===== src/rtl/hazard_stall_unit_if.sv =====
// Decode-side bundle between the operand-usage decoder and the interlock stage.
// The master drives the decode-stage instruction; the slave returns stall/forward controls.
interface hazard_stall_unit_if #(
  parameter int CNT_W = 16
);
  logic             id_valid;
  logic [1:0]       has_hazard;
  logic [1:0]       id_ra;
  logic [1:0]       id_rb;
  logic             id_wr_en;
  logic [1:0]       id_rd;
  logic             id_is_load;
  logic             flush;
  logic             stall;
  logic             bubble;
  logic [1:0]       fwd_a;
  logic [1:0]       fwd_b;
  logic [CNT_W-1:0] stall_count;

  modport master (
    output id_valid, has_hazard, id_ra, id_rb, id_wr_en, id_rd, id_is_load, flush,
    input  stall, bubble, fwd_a, fwd_b, stall_count
  );

  modport slave (
    input  id_valid, has_hazard, id_ra, id_rb, id_wr_en, id_rd, id_is_load, flush,
    output stall, bubble, fwd_a, fwd_b, stall_count
  );
endinterface


===== src/rtl/hazard_stall_unit.sv =====
// Pipeline interlock: tracks in-flight writers in an EX/MEM/WB shadow pipe and
// produces load-use stall, ID/EX bubble, per-operand forward selects and a stall counter.
module hazard_stall_unit #(
  parameter int CNT_W = 16
) (
  input  logic               clk,
  input  logic               rst,
  hazard_stall_unit_if.slave bus
);
  // Shadow stage index: 0 = EX, 1 = MEM, 2 = WB
  logic [2:0]       vld_reg;
  logic [2:0]       ld_reg;
  logic [1:0]       rd_reg [3];
  logic [CNT_W-1:0] count_reg;

  logic [1:0] op_live;
  logic [1:0] op_src [2];
  logic [1:0] fwd_sel [2];
  logic [1:0] use_stall;
  logic       stall_int;
  logic       issue_vld;

  // Operand 0 is a (has_hazard bit 1), operand 1 is b (has_hazard bit 0)
  assign op_live[0] = bus.id_valid & bus.has_hazard[1];
  assign op_live[1] = bus.id_valid & bus.has_hazard[0];
  assign op_src[0]  = bus.id_ra;
  assign op_src[1]  = bus.id_rb;

  generate
    for (genvar gi = 0; gi < 2; gi++) begin : g_op
      logic [2:0] hit;
      logic [1:0] sel;

      for (genvar gj = 0; gj < 3; gj++) begin : g_stage
        assign hit[gj] = op_live[gi] & vld_reg[gj] & (rd_reg[gj] == op_src[gi]);
      end

      // Nearest stage wins so the youngest writer of a register is forwarded
      always_comb begin
        sel = 2'b00;
        if (hit[0])      sel = 2'b01;
        else if (hit[1]) sel = 2'b10;
        else if (hit[2]) sel = 2'b11;
      end

      assign fwd_sel[gi]   = sel;
      assign use_stall[gi] = hit[0] & ld_reg[0];
    end
  endgenerate

  assign stall_int = (|use_stall) & ~bus.flush;
  assign issue_vld = bus.id_valid & bus.id_wr_en & ~stall_int & ~bus.flush;

  assign bus.stall       = stall_int;
  assign bus.bubble      = stall_int | bus.flush;
  assign bus.fwd_a       = fwd_sel[0];
  assign bus.fwd_b       = fwd_sel[1];
  assign bus.stall_count = count_reg;

  always_ff @(posedge clk) begin
    if (rst) begin
      vld_reg   <= 3'b000;
      ld_reg    <= 3'b000;
      rd_reg[0] <= 2'b00;
      rd_reg[1] <= 2'b00;
      rd_reg[2] <= 2'b00;
      count_reg <= '0;
    end else begin
      vld_reg   <= {vld_reg[1:0], issue_vld};
      ld_reg    <= {ld_reg[1:0], bus.id_is_load};
      rd_reg[2] <= rd_reg[1];
      rd_reg[1] <= rd_reg[0];
      rd_reg[0] <= bus.id_rd;
      if (stall_int && (count_reg != {CNT_W{1'b1}})) begin
        count_reg <= count_reg + 1'b1;
      end
    end
  end
endmodule


===== src/flat_wrapper.sv =====
// flat-port wrapper written by rule: the top's interface ports become plain ports
module hazard_stall_unit_flat 
#(
  parameter int CNT_W = 16
)
  (clk, rst, bus_id_valid, bus_has_hazard, bus_id_ra, bus_id_rb, bus_id_wr_en, bus_id_rd, bus_id_is_load, bus_flush, bus_stall, bus_bubble, bus_fwd_a, bus_fwd_b, bus_stall_count);
  hazard_stall_unit_if #(.CNT_W(CNT_W)) bus_i ();
  input  logic clk;
  input  logic rst;
  input wire logic [$bits(bus_i.id_valid)-1:0] bus_id_valid;
  input wire logic [$bits(bus_i.has_hazard)-1:0] bus_has_hazard;
  input wire logic [$bits(bus_i.id_ra)-1:0] bus_id_ra;
  input wire logic [$bits(bus_i.id_rb)-1:0] bus_id_rb;
  input wire logic [$bits(bus_i.id_wr_en)-1:0] bus_id_wr_en;
  input wire logic [$bits(bus_i.id_rd)-1:0] bus_id_rd;
  input wire logic [$bits(bus_i.id_is_load)-1:0] bus_id_is_load;
  input wire logic [$bits(bus_i.flush)-1:0] bus_flush;
  output wire logic [$bits(bus_i.stall)-1:0] bus_stall;
  output wire logic [$bits(bus_i.bubble)-1:0] bus_bubble;
  output wire logic [$bits(bus_i.fwd_a)-1:0] bus_fwd_a;
  output wire logic [$bits(bus_i.fwd_b)-1:0] bus_fwd_b;
  output wire logic [$bits(bus_i.stall_count)-1:0] bus_stall_count;
  assign bus_i.id_valid = bus_id_valid;
  assign bus_i.has_hazard = bus_has_hazard;
  assign bus_i.id_ra = bus_id_ra;
  assign bus_i.id_rb = bus_id_rb;
  assign bus_i.id_wr_en = bus_id_wr_en;
  assign bus_i.id_rd = bus_id_rd;
  assign bus_i.id_is_load = bus_id_is_load;
  assign bus_i.flush = bus_flush;
  assign bus_stall = bus_i.stall;
  assign bus_bubble = bus_i.bubble;
  assign bus_fwd_a = bus_i.fwd_a;
  assign bus_fwd_b = bus_i.fwd_b;
  assign bus_stall_count = bus_i.stall_count;
  hazard_stall_unit #(.CNT_W(CNT_W)) u_core (.clk(clk), .rst(rst), .bus(bus_i));
endmodule

===== config.mk =====
export PLATFORM = ihp-sg13g2
export DESIGN_NAME = hazard_stall_unit_flat
export DESIGN_NICKNAME = d
export VERILOG_FILES = /design/src/rtl/hazard_stall_unit_if.sv /design/src/rtl/hazard_stall_unit.sv /design/src/flat_wrapper.sv
export SDC_FILE = /design/constraint.sdc
export NUM_CORES = 1
export LEC_CHECK = 0
export BUFFER_PORTS_ARGS = -buffer_cell sg13g2_buf_2
export CAP_MARGIN = 15
export CORE_ASPECT_RATIO = 0.8
export CORE_UTILIZATION = 54
export CTS_BUF_LIST = sg13g2_buf_16
export CTS_CLUSTER_DIAMETER = 80
export DETAILED_ROUTE_END_ITERATION = 6
export PLACE_DENSITY = 0.8
export SLEW_MARGIN = 20
export SYNTH_ARGS = -nofsm -noshare
export SYNTH_HDL_FRONTEND = slang
export SYNTH_SLANG_ARGS = --single-unit

===== constraint.sdc =====
create_clock -name clk -period 1.5 [get_ports clk]
set_input_delay 0.15 -clock clk [delete_from_list [all_inputs] [get_ports clk]]
set_output_delay 0.15 -clock clk [all_outputs]
set_load 0.01 [all_outputs]

==> flow_metrics.py, run 1 <==
metrics = {
    "final_layout": {
        "drive_gt1_share_pct": 17.6,
        "fin_nets": 253,
        "largest_reg_flops": 16,
        "areaGrowthSynthToFinish_pct": 27.5,
        "antennaDiodeCount": 0,
        "design_area_mm2": 0.00344,
    },
    "die": {
        "taps": 0,
        "core_area_mm2": 0.00476,
        "pin_count": 36,
        "start_util_pct": 56.7,
        "dieHeight_um": 98.3,
        "rows": 16,
        "dieWidth_um": 114,
        "dieArea_mm2": 0.0112,
    },
    "clock_tree": {
        "cts_buffers": 5,
        "post_cts_resized": 0,
        "ctsHtreeMaxLevel": 2,
        "cts-root-buf": "buf_16",
        "cts_tree": "built",
        "holdBufCountCts": 0,
        "cts_num_sinks": 26,
        "postCtsSetupRepairBufs": 0,
        "clk_pin_slew_ns": 0.02,
        "insertion_delay_ns": 0.13,
        "clock_path_buffers": 2,
    },
    "grt": {
        "grt_first_pass_wirelength_um": 8520,
        "antenna_found_initial": 0,
        "grt_max_degree": 9,
        "grt_pass1_vias": 1364,
        "grt.total_usage_pct": 6.87,
        "grt-ovfl-total": 0,
    },
    "routing": {
        "vias_per_cell": 5.90,
        "firstDrtPassIters": 4,
        "drc_errors": 0,
        "postRouteAntennaNets": 0,
        "wirelength_um": 5220,
        "vias": 1410,
        "wl_per_cell_um": 21.9,
        "drt-initial-drc-count": 82,
    },
    "critical_path": {
        "cp-start-kind": "flop",
        "path_max_fanout": 8,
        "endpoint_kind": "flop",
        "setup.worst_path.class": "flop to flop",
        "reg2reg_depth": 6,
        "critPathArrivalTime_ns": 1.36,
        "critPathRequiredTime_ns": 1.50,
    },
    "sta": {
        "tightest_slew_ns": 0.267,
        "drv_slew": 0,
        "slew_headroom_pct": 89.4,
        "min_period_ns": 1.35,
        "setup_viol": 0,
        "fin_worst_skew_ns": 0.00187,
        "whs_ns": 0.170,
        "rsz0062_at_grt": "no",
        "fmax_ghz": 0.740,
        "drv_fanout": 0,
        "hold_viol_final": 0,
        "fin_crit_sh_pct": 90.1,
        "setup_tns_ns": 0,
    },
    "yosys": {
        "yosysTopAreaCellShare_pct": 47.1,
        "synth_warnings": 2,
        "synth_seq_area_share_pct": 47.1,
        "yosys_register_bits": 26,
        "yosys-top-cells-area": "dfrbpq_1 47%, xnor2_1 4.8%, a21oi_1 4.7%",
        "synth_top_area_cell": "dfrbpq_1",
        "syn_area_per_cell_um2": 15.8,
        "syn_inst": 171,
        "ys_types": 25,
        "syn_area_mm2": 0.00270,
    },
    "placement": {
        "dp_hpwl_um": 4110,
        "globalplace.congestion": 0.480,
        "dpl_cell_area_mm2": 0.00321,
        "io_buffer_count": 35,
    },
    "job": {
        "drv_cap": 0,
    },
    "hold_path": {
        "min-delay-path-class": "input pin to flop",
        "hold-path-cell-count": 2,
    },
    "outcome": {
        "outcome": "finished clean",
    },
    "power": {
        "power.density_mw_per_mm2": 502,
        "p_leak_nw": 103,
        "total_power_mw": 1.73,
        "peakVddDrop_mv": 8.15,
    },
}
==> critical path, stage by stage (launching register included) <==
cell	delay, ns
dfrbpq_1	0.22
and4_1	0.22
nand4_1	0.17
a221oi_1	0.22
buf_2	0.20
nand3_1	0.10
a21oi_1	0.09
==> kinds of logic (layout without fill, tap and decap cells) <==
logic type             Yosys count  count (layout)  synth area share, %
other                            1              26                0.269
XOR/XNOR                         9               9                 4.84
buffers and inverters           21              64                 4.77
AND/OR/NAND/NOR                 79              79                 28.5
multiplexers                     1               1                0.672
AO/OA/AOI/OAI                   34              34                 13.8
flip-flops                      26              26                 47.1
==> through the flow <==
step	utilization [%]	cells	setup WS [ns]
2_1_floorplan	-	196	0.314
3_3_place_gp	67.3	232	0.218
3_5_place_dp	67.3	232	0.182
4_1_cts	72.3	239	0.155
5_1_grt	72.3	239	0.00105
6_report	72.3	239	0.149
==> synth_stat cells (all sizes together) <==
cell,number
o21ai,5
a21oi,14
a221oi,7
nand2,10
buf,6
or4,2
mux2,1
and4,9
nor2b,13
xnor2,9
nor3,5
nand4,5
nand2b,4
nor2,8
a22oi,2
tiehi,1
and3,4
and2,9
nand3,9
dfrbpq,26
nor4,1
inv,15
a21o,6
==> report_power, final <==
part	total, mW	internal, mW	switching, mW
combinational	0.0759	0.0319	0.0440
sequential	0.963	0.956	0.00760
clock	0.691	0.489	0.202
total	1.73	1.48	0.253
==> layer usage <==
metal	wire length (um)	vias up	track usage, %
Metal3	1960	48	9.17
Metal4	183	0	0
Metal2	3080	624	19.6
Metal5	0	-	0
Metal1	-	738	-
==> layout by cell type (no fill, tap or decap), types with 2 or more instances in the layout <==
cell type and n:
a221oi_1 7, a22oi_1 2, nand2_1 10, a21o_1 6, nor2b_1 13, tiehi 26
nor3_1 5, buf_1 6, o21ai_1 5, xnor2_1 9, and2_1 9, or4_1 2
nand2b_1 4, buf_2 36, nor2_1 8, inv_1 17, a21oi_1 14, nand3_1 9
and3_1 4, and4_1 8, buf_16 5, dfrbpq_1 26, nand4_1 5
==> area by class of cell <==
type	count	area [um^2]
Clock inverter	2	10.9
Tie cell	26	189
Inverter	15	81.6
Clock buffer	5	227
Multi-Input combinational cell	123	1290
Fill cell	222	1320
Sequential cell	26	1270
Timing Repair Buffer	42	370
==> path summary, 6_finish.rpt <==
kind | startpoint | endpoint | slack, ns
worst max register to register | u_core.bus.stall_count[2] | u_core.bus.stall_count[8] | 0.15
worst max-delay path | u_core.bus.stall_count[2] | u_core.bus.stall_count[8] | 0.15
worst min register to register | u_core.vld_reg[0] | u_core.vld_reg[1] | 0.29
worst min-delay path | bus_id_is_load | u_core.ld_reg[0] | 0.17
Power figures use the tool's default switching activity.
==> run 2: changes to the inputs <==
--- a/config.mk
+++ b/config.mk
@@ -5,6 +5,7 @@
 export SDC_FILE = /design/constraint.sdc
 export NUM_CORES = 1
 export LEC_CHECK = 0
+export ABC_AREA = 1
 export BUFFER_PORTS_ARGS = -buffer_cell sg13g2_buf_2
 export CAP_MARGIN = 15
 export CORE_ASPECT_RATIO = 0.8
@@ -12,7 +13,7 @@
 export CTS_BUF_LIST = sg13g2_buf_16
 export CTS_CLUSTER_DIAMETER = 80
 export DETAILED_ROUTE_END_ITERATION = 6
-export PLACE_DENSITY = 0.8
+export PLACE_DENSITY = 0.81
 export SLEW_MARGIN = 20
 export SYNTH_ARGS = -nofsm -noshare
 export SYNTH_HDL_FRONTEND = slang
==> run 2 against run 1 <==
  * The run now ends with negative setup slack unresolved
  * Combinational power fell by 23%
  * Die area decreased by 2.1%
  * Clock power shrank 0.7%
  * Global-route usage fell by 0.40 points
  * Non-clock buffer count grew 16
  * Cell area up 1.3%
  * Area after synthesis shrank 3.2%
  * Highest routed layer is now Metal5
==> flow_metrics.py, run 2 <==
metrics = {
    "placement": {
        "post-place-ws_ns": -0.0208,
        "dp_hpwl_um": 3730,
        "dp_cells": 243,
        "io_buffer_count": 35,
        "dpl_cell_area_mm2": 0.00314,
        "globalplace.congestion": 0.485,
    },
    "final_layout": {
        "areaGrowthSynthToFinish_pct": 33.3,
        "drive_gt1_share_pct": 21.9,
        "design_area_mm2": 0.00349,
        "layout_common_cells": "38 x buf_2, 26 x dfrbpq_1, 26 x tiehi",
        "antennaDiodeCount": 0,
        "largest_reg_flops": 16,
        "instances_no_fill": 260,
        "mostFrequentLayoutCell": "buf_2",
        "fin_nets": 274,
    },
    "hold_path": {
        "min-delay-path-class": "input pin to flop",
    },
    "yosys": {
        "ys_types": 21,
        "yosys-top-cells-area": "dfrbpq_1 49%, nand2_1 7.2%, xnor2_1 6.7%",
        "yosys_register_bits": 26,
        "synth_seq_area_share_pct": 48.7,
        "syn_area_mm2": 0.00262,
        "syn_area_per_cell_um2": 15.0,
        "synth_warnings": 2,
        "synth_top_area_cell": "dfrbpq_1",
        "synthTopCellsByCount": "26 x dfrbpq_1, 26 x nand2_1, 24 x inv_1, 17 x a21oi_1, 15 x nor2_1",
        "ys.flop_type": "dfrbpq_1",
        "yosysTopAreaCellShare_pct": 48.7,
        "syn_inst": 175,
    },
    "routing": {
        "firstDrtPassIters": 4,
        "drt-initial-drc-count": 62,
        "vias_per_cell": 5.15,
        "wl_per_cell_um": 19.8,
        "vias": 1340,
        "postRouteAntennaNets": 0,
        "wirelength_um": 5150,
        "drc_errors": 0,
    },
    "grt": {
        "grt_max_degree": 9,
        "grt.total_usage_pct": 6.47,
        "grt-ovfl-total": 0,
        "antenna_found_initial": 0,
        "grt_pass1_vias": 1351,
        "grt_first_pass_wirelength_um": 7820,
    },
    "power": {
        "power.density_mw_per_mm2": 487,
        "pwr-share-seq_pct": 56.2,
        "p_sw_mw": 0.234,
        "p_sw_share_pct": 13.8,
        "p_int_mw": 1.47,
        "peakVddDrop_mv": 5.60,
        "p_leak_nw": 98.7,
        "pwr-share-comb_pct": 3.4,
        "pwr-share-clk_pct": 40.4,
    },
    "sta": {
        "tightest_slew_ns": 0.220,
        "fin_crit_sh_pct": 105,
        "drv_slew": 0,
        "slew_headroom_pct": 91.2,
        "min_period_ns": 1.58,
        "drv_fanout": 0,
        "setup_viol": 7,
        "setup_ws_ns": -0.0769,
        "fin_worst_skew_ns": 0.00128,
        "fmax_ghz": 0.634,
        "rsz0062_at_grt": "yes",
        "hold_viol_final": 0,
    },
    "clock_tree": {
        "cts_num_sinks": 26,
        "cts_buffers": 5,
        "cts_tree": "built",
        "clock_path_buffers": 2,
        "clk_pin_slew_ns": 0.02,
        "insertion_delay_ns": 0.13,
        "cts-root-buf": "buf_16",
        "ctsHtreeMaxLevel": 2,
    },
    "job": {
        "drv_cap": 0,
    },
    "critical_path": {
        "setup.worst_path.class": "flop to flop",
        "path_delay_family": "simple AND/OR/NAND/NOR gates",
        "cp-start-kind": "flop",
        "endpoint_kind": "flop",
        "cp.buffers_inverters": 2,
        "critPathRequiredTime_ns": 1.51,
        "slowest_delay_ns": 0.19,
        "crit_chain": "nand2_2 -> nor3_2 -> nand4_1 -> nor3_2 -> nand3_1 -> nor3_2 -> nand3_1 -> buf_2 -> buf_1 -> nand3_1 -> nand2_1 -> nor2_1",
        "critPathArrivalTime_ns": 1.58,
        "path_max_fanout": 6,
        "slowest_stage": "dfrbpq_1",
    },
    "die": {
        "rows": 16,
        "core_area_mm2": 0.00467,
        "pin_count": 36,
        "start_util_pct": 56.0,
        "dieArea_mm2": 0.0110,
        "taps": 0,
        "dieHeight_um": 97.3,
        "dieWidth_um": 113,
    },
    "outcome": {
        "outcome": "finished with violations",
        "violations": "negative setup slack",
    },
}
-- run 2: cell count changes after synthesis, sizes merged, moves of 3 or more --
cell / before / now
nand2: 10 / 28
and4: 9 / 0
inv: 15 / 24
a221oi: 7 / 0
and2: 9 / 2
nor2: 8 / 15
a21o: 6 / 0
and3: 4 / 0
xor2: 0 / 4
a21oi: 14 / 17
nand2b: 4 / 1
nand3: 9 / 12
xnor2: 9 / 12
-- run 2: worst reg2reg max path, delay by kind of cell (launching register included) --
family / cells / stage delay (ns)
buffers and inverters: 2 / 0.21
AND/OR/NAND/NOR: 10 / 1.04
flip-flops: 1 / 0.19
-- run 2: cells by family (layout without fill, tap and decap cells) --
kind of cell | count (synthesis) | count (layout) | share of synthesized area [%]
xor+xnor | 16 | 16 | 8.88
buf+inv | 29 | 89 | 7.91
compound gates | 22 | 22 | 7.63
other cells | 1 | 26 | 0.277
flops | 26 | 26 | 48.7
simple gates | 81 | 81 | 26.6
-- run 2: area by class of cell --
class | instances | area (um^2)
sequential | 26 | 1270
multi-input combinational | 119 | 1160
inverter | 24 | 134
clock buffer | 5 | 227
clock inverter | 2 | 10.9
fill | 194 | 1190
timing repair buffer | 58 | 490
tie | 26 | 189
-- run 2: what timing repair did --
action / CTS / global route
endpoints found under the setup margin: 14 / 16
pin swaps: 0 / 2
resized for setup: 2 / 9
setup buffers: 3 / 7
hold buffers: 0 / 0
-- run 2: power by group through the flow --
stage | logic (mW) | registers (mW) | clock network [mW]
after global placement | 0.0552 | 0.961 | 0
after detailed placement | 0.0561 | 0.961 | 0
final | 0.0586 | 0.954 | 0.686
after floorplan | 0.0359 | 0.960 | 0
after CTS | 0.0564 | 0.954 | 0.695
after global routing | 0.0651 | 0.955 | 0.723
-- run 2: final timing paths --
path	start	endpoint	slack [ns]	cells after the start
hold / removal	bus_id_rd[1]	u_core.rd_reg[0][1]	0.17	2
setup / recovery	u_core.bus.stall_count[0]	u_core.bus.stall_count[0]	-0.08	12
hold reg to reg	u_core.vld_reg[0]	u_core.vld_reg[1]	0.28	2
setup reg to reg	u_core.bus.stall_count[0]	u_core.bus.stall_count[0]	-0.08	12
-- run 2: stage by stage --
stage | setup TNS (ns) | hold slack, ns | utilization [%] | total power [mW]
after floorplan | 0 | 0.203 | - | 0.996
after global placement | 0 | 0.276 | 67.1 | 1.02
after detailed placement | -0.0862 | 0.278 | 67.1 | 1.02
after CTS | -0.0154 | 0.156 | 72.7 | 1.71
after global routing | -1.74 | 0.152 | 74.6 | 1.74
final | -0.157 | 0.165 | 74.6 | 1.70
-- run 2: per-layer routing --
| layer | vias to the layer above | GRT usage, % | wire length (um) |
|---|---|---|---|
| Metal5 | - | 0 | 6 |
| Metal4 | 2 | 0 | 200 |
| Metal3 | 33 | 10.4 | 2240 |
| Metal2 | 582 | 16.2 | 2700 |
| Metal1 | 723 | - | - |
==> run 3: changes to the inputs <==
--- a/config.mk
+++ b/config.mk
@@ -13,6 +13,7 @@
 export CTS_BUF_LIST = sg13g2_buf_16
 export CTS_CLUSTER_DIAMETER = 80
 export DETAILED_ROUTE_END_ITERATION = 6
+export MAX_ROUTING_LAYER = Metal4
 export PLACE_DENSITY = 0.81
 export SLEW_MARGIN = 20
 export SYNTH_ARGS = -nofsm -noshare
==> constraint.sdc (replaced) <==
create_clock -name clk -period 1.5 [get_ports clk]
set_input_delay 0.15 -clock clk [delete_from_list [all_inputs] [get_ports clk]]
set_output_delay 0.15 -clock clk [all_outputs]
set_load 0.005 [all_outputs]
==> run 3 against run 2 <==
  * The run still ends with negative setup slack unresolved
  * Sequential share of layout area stayed put
  * Fmax increased by 0.79%
  * Routed wire length grew 0.58%
  * Clock-buffer cell count unchanged
  * Sequential power hardly changed
  * Core utilization stayed put
  * Via count is 2.5% higher
  * Worst setup slack better by 0.012 ns
  * Register-to-register slack about the same
  * Highest routed layer is now Metal4
==> flow_metrics.py, run 3 (synthesized netlist as in run 2, its figures left out) <==
metrics = {
    "sta": {
        "setup_viol": 7,
        "tightest_slew_ns": 0.218,
        "fin_crit_sh_pct": 104,
        "hold_viol_final": 0,
        "min_period_ns": 1.56,
        "fin_worst_skew_ns": 0.00121,
        "fmax_ghz": 0.639,
        "slew_headroom_pct": 91.3,
        "setup_ws_ns": -0.0645,
        "rsz0062_at_grt": "yes",
        "drv_slew": 0,
        "drv_fanout": 0,
    },
    "placement": {
        "globalplace.congestion": 0.600,
        "dp_hpwl_um": 3730,
        "dp_cells": 243,
        "io_buffer_count": 35,
        "post-place-ws_ns": -0.0208,
        "dpl_cell_area_mm2": 0.00314,
    },
    "routing": {
        "firstDrtPassIters": 4,
        "vias_per_cell": 5.28,
        "wl_per_cell_um": 19.9,
        "wirelength_um": 5180,
        "metal3_length_um": 2300,
        "routed-wl-metal4_um": 246,
        "drt-initial-drc-count": 58,
        "drc_errors": 0,
        "wirelength_metal2_um": 2630,
        "postRouteAntennaNets": 0,
        "vias": 1373,
    },
    "die": {
        "taps": 0,
        "start_util_pct": 56.0,
        "pin_count": 36,
        "core_area_mm2": 0.00467,
        "dieHeight_um": 97.3,
        "rows": 16,
        "dieArea_mm2": 0.0110,
        "dieWidth_um": 113,
    },
    "clock_tree": {
        "holdBufCountCts": 0,
        "cts_tree": "built",
        "insertion_delay_ns": 0.13,
        "cts_buffers": 5,
        "cts_num_sinks": 26,
        "clk_pin_slew_ns": 0.02,
        "clock_path_buffers": 2,
        "cts-root-buf": "buf_16",
        "ctsHtreeMaxLevel": 2,
    },
    "power": {
        "p_leak_nw": 98.7,
        "peakVddDrop_mv": 5.63,
        "pwr-share-comb_pct": 3.4,
        "p_sw_mw": 0.234,
        "p_sw_share_pct": 13.8,
        "pwr-share-seq_pct": 56.2,
        "p_int_mw": 1.47,
        "pwr-share-clk_pct": 40.4,
        "power.density_mw_per_mm2": 487,
    },
    "grt": {
        "grt_max_degree": 9,
        "antenna_found_initial": 0,
        "grt-ovfl-total": 0,
        "grt_first_pass_wirelength_um": 7840,
        "grt_pass1_vias": 1352,
        "grt.total_usage_pct": 9.00,
    },
    "final_layout": {
        "drive_gt1_share_pct": 21.9,
        "seq_area_mm2": 0.00127,
        "instances_no_fill": 260,
        "mostFrequentLayoutCell": "buf_2",
        "areaGrowthSynthToFinish_pct": 33.3,
        "multi_input_comb_area_mm2": 0.00116,
        "antennaDiodeCount": 0,
        "fin_nets": 274,
        "largest_reg_flops": 16,
        "nFillCells": 194,
        "final_util_pct": 74.6,
        "design_area_mm2": 0.00349,
        "layout_common_cells": "38 x buf_2, 26 x dfrbpq_1, 26 x tiehi",
    },
    "critical_path": {
        "setup.worst_path.class": "flop to flop",
        "critPathRequiredTime_ns": 1.51,
        "r2r_slack_ns": -0.06,
        "path_max_fanout": 6,
        "critPathArrivalTime_ns": 1.57,
        "endpoint_kind": "flop",
        "reg2reg_depth": 12,
        "cp-start-kind": "flop",
        "timing.rr.end": "u_core.bus.stall_count[0]",
        "r2r-start": "u_core.bus.stall_count[0]",
    },
    "hold_path": {
        "min-delay-path-class": "input pin to flop",
        "min_to": "u_core.rd_reg[0][1]",
        "holdCritStartpoint": "bus_id_rd[1]",
        "hold-path-cell-count": 2,
    },
    "outcome": {
        "violations": "negative setup slack",
        "outcome": "finished with violations",
    },
    "job": {
        "drv_cap": 0,
    },
}
run 3: cell counts in the layout (fill, tap and decap cells not counted):
Identical to the previous run, type by type.
run 3: layer usage:
layer	track usage (%)	vias to the layer above	part of all wire, %
Metal3	10.4	37	44
Metal5	-	-	0
Metal1	-	723	-
Metal4	0	0	4.7
Metal2	16.1	613	51
run 3: repair_timing:
item,in CTS,in global routing
resized for setup,2,9
cloned,0,0
setup buffers,3,7
pin swaps,0,2
setup endpoints to repair,14,16
hold endpoints to repair,0,0
run 3: worst max-delay path by stage:
stage | startpoint | end | slack [ns] | depth (start not counted)
4_1_cts | u_core.bus.stall_count[3] | u_core.bus.stall_count[15] | -0.02 | 10
2_1_floorplan | u_core.bus.stall_count[0] | u_core.bus.stall_count[8] | 0.04 | 12
6_report | u_core.bus.stall_count[0] | u_core.bus.stall_count[0] | -0.06 | 12
5_1_grt | u_core.bus.stall_count[0] | u_core.bus.stall_count[0] | -0.19 | 12
3_5_place_dp | u_core.bus.stall_count[3] | u_core.bus.stall_count[12] | -0.02 | 11
3_3_place_gp | u_core.bus.stall_count[3] | u_core.bus.stall_count[7] | 0.05 | 11
run 3: final cells by class:
cell class	count	area share, %
multi-input cells	119	33.4
repair buffers	58	14.0
clock buffers	5	6.50
tie cells	26	5.41
clock inverters	2	0.312
inverters	24	3.85
flip-flops and latches	26	36.5
run 3: power by group through the flow:
stage / clock network [mW] / logic, mW / registers (mW)
after global placement: 0 / 0.0549 / 0.961
final: 0.687 / 0.0583 / 0.954
after global routing: 0.723 / 0.0647 / 0.955
after detailed placement: 0 / 0.0557 / 0.961
after CTS: 0.695 / 0.0561 / 0.954
after floorplan: 0 / 0.0356 / 0.960
run 3: per-stage QoR:
step / total power [mW] / hold WS (ns) / setup TNS (ns)
floorplan: 0.995 / 0.203 / 0
global placement: 1.02 / 0.276 / 0
detailed placement: 1.02 / 0.278 / -0.0862
CTS: 1.71 / 0.156 / -0.0154
global route: 1.74 / 0.152 / -1.74
finish: 1.70 / 0.165 / -0.117
run 3: critical path: stages, from the launching register on:
cell and delay (ns):
dfrbpq_1 0.19, nand2_2 0.08, nor3_2 0.10, nand4_1 0.16
nor3_2 0.12, nand3_1 0.16, nor3_2 0.11, nand3_1 0.11
buf_2 0.13, buf_1 0.09, nand3_1 0.05, nand2_1 0.08
nor2_1 0.07
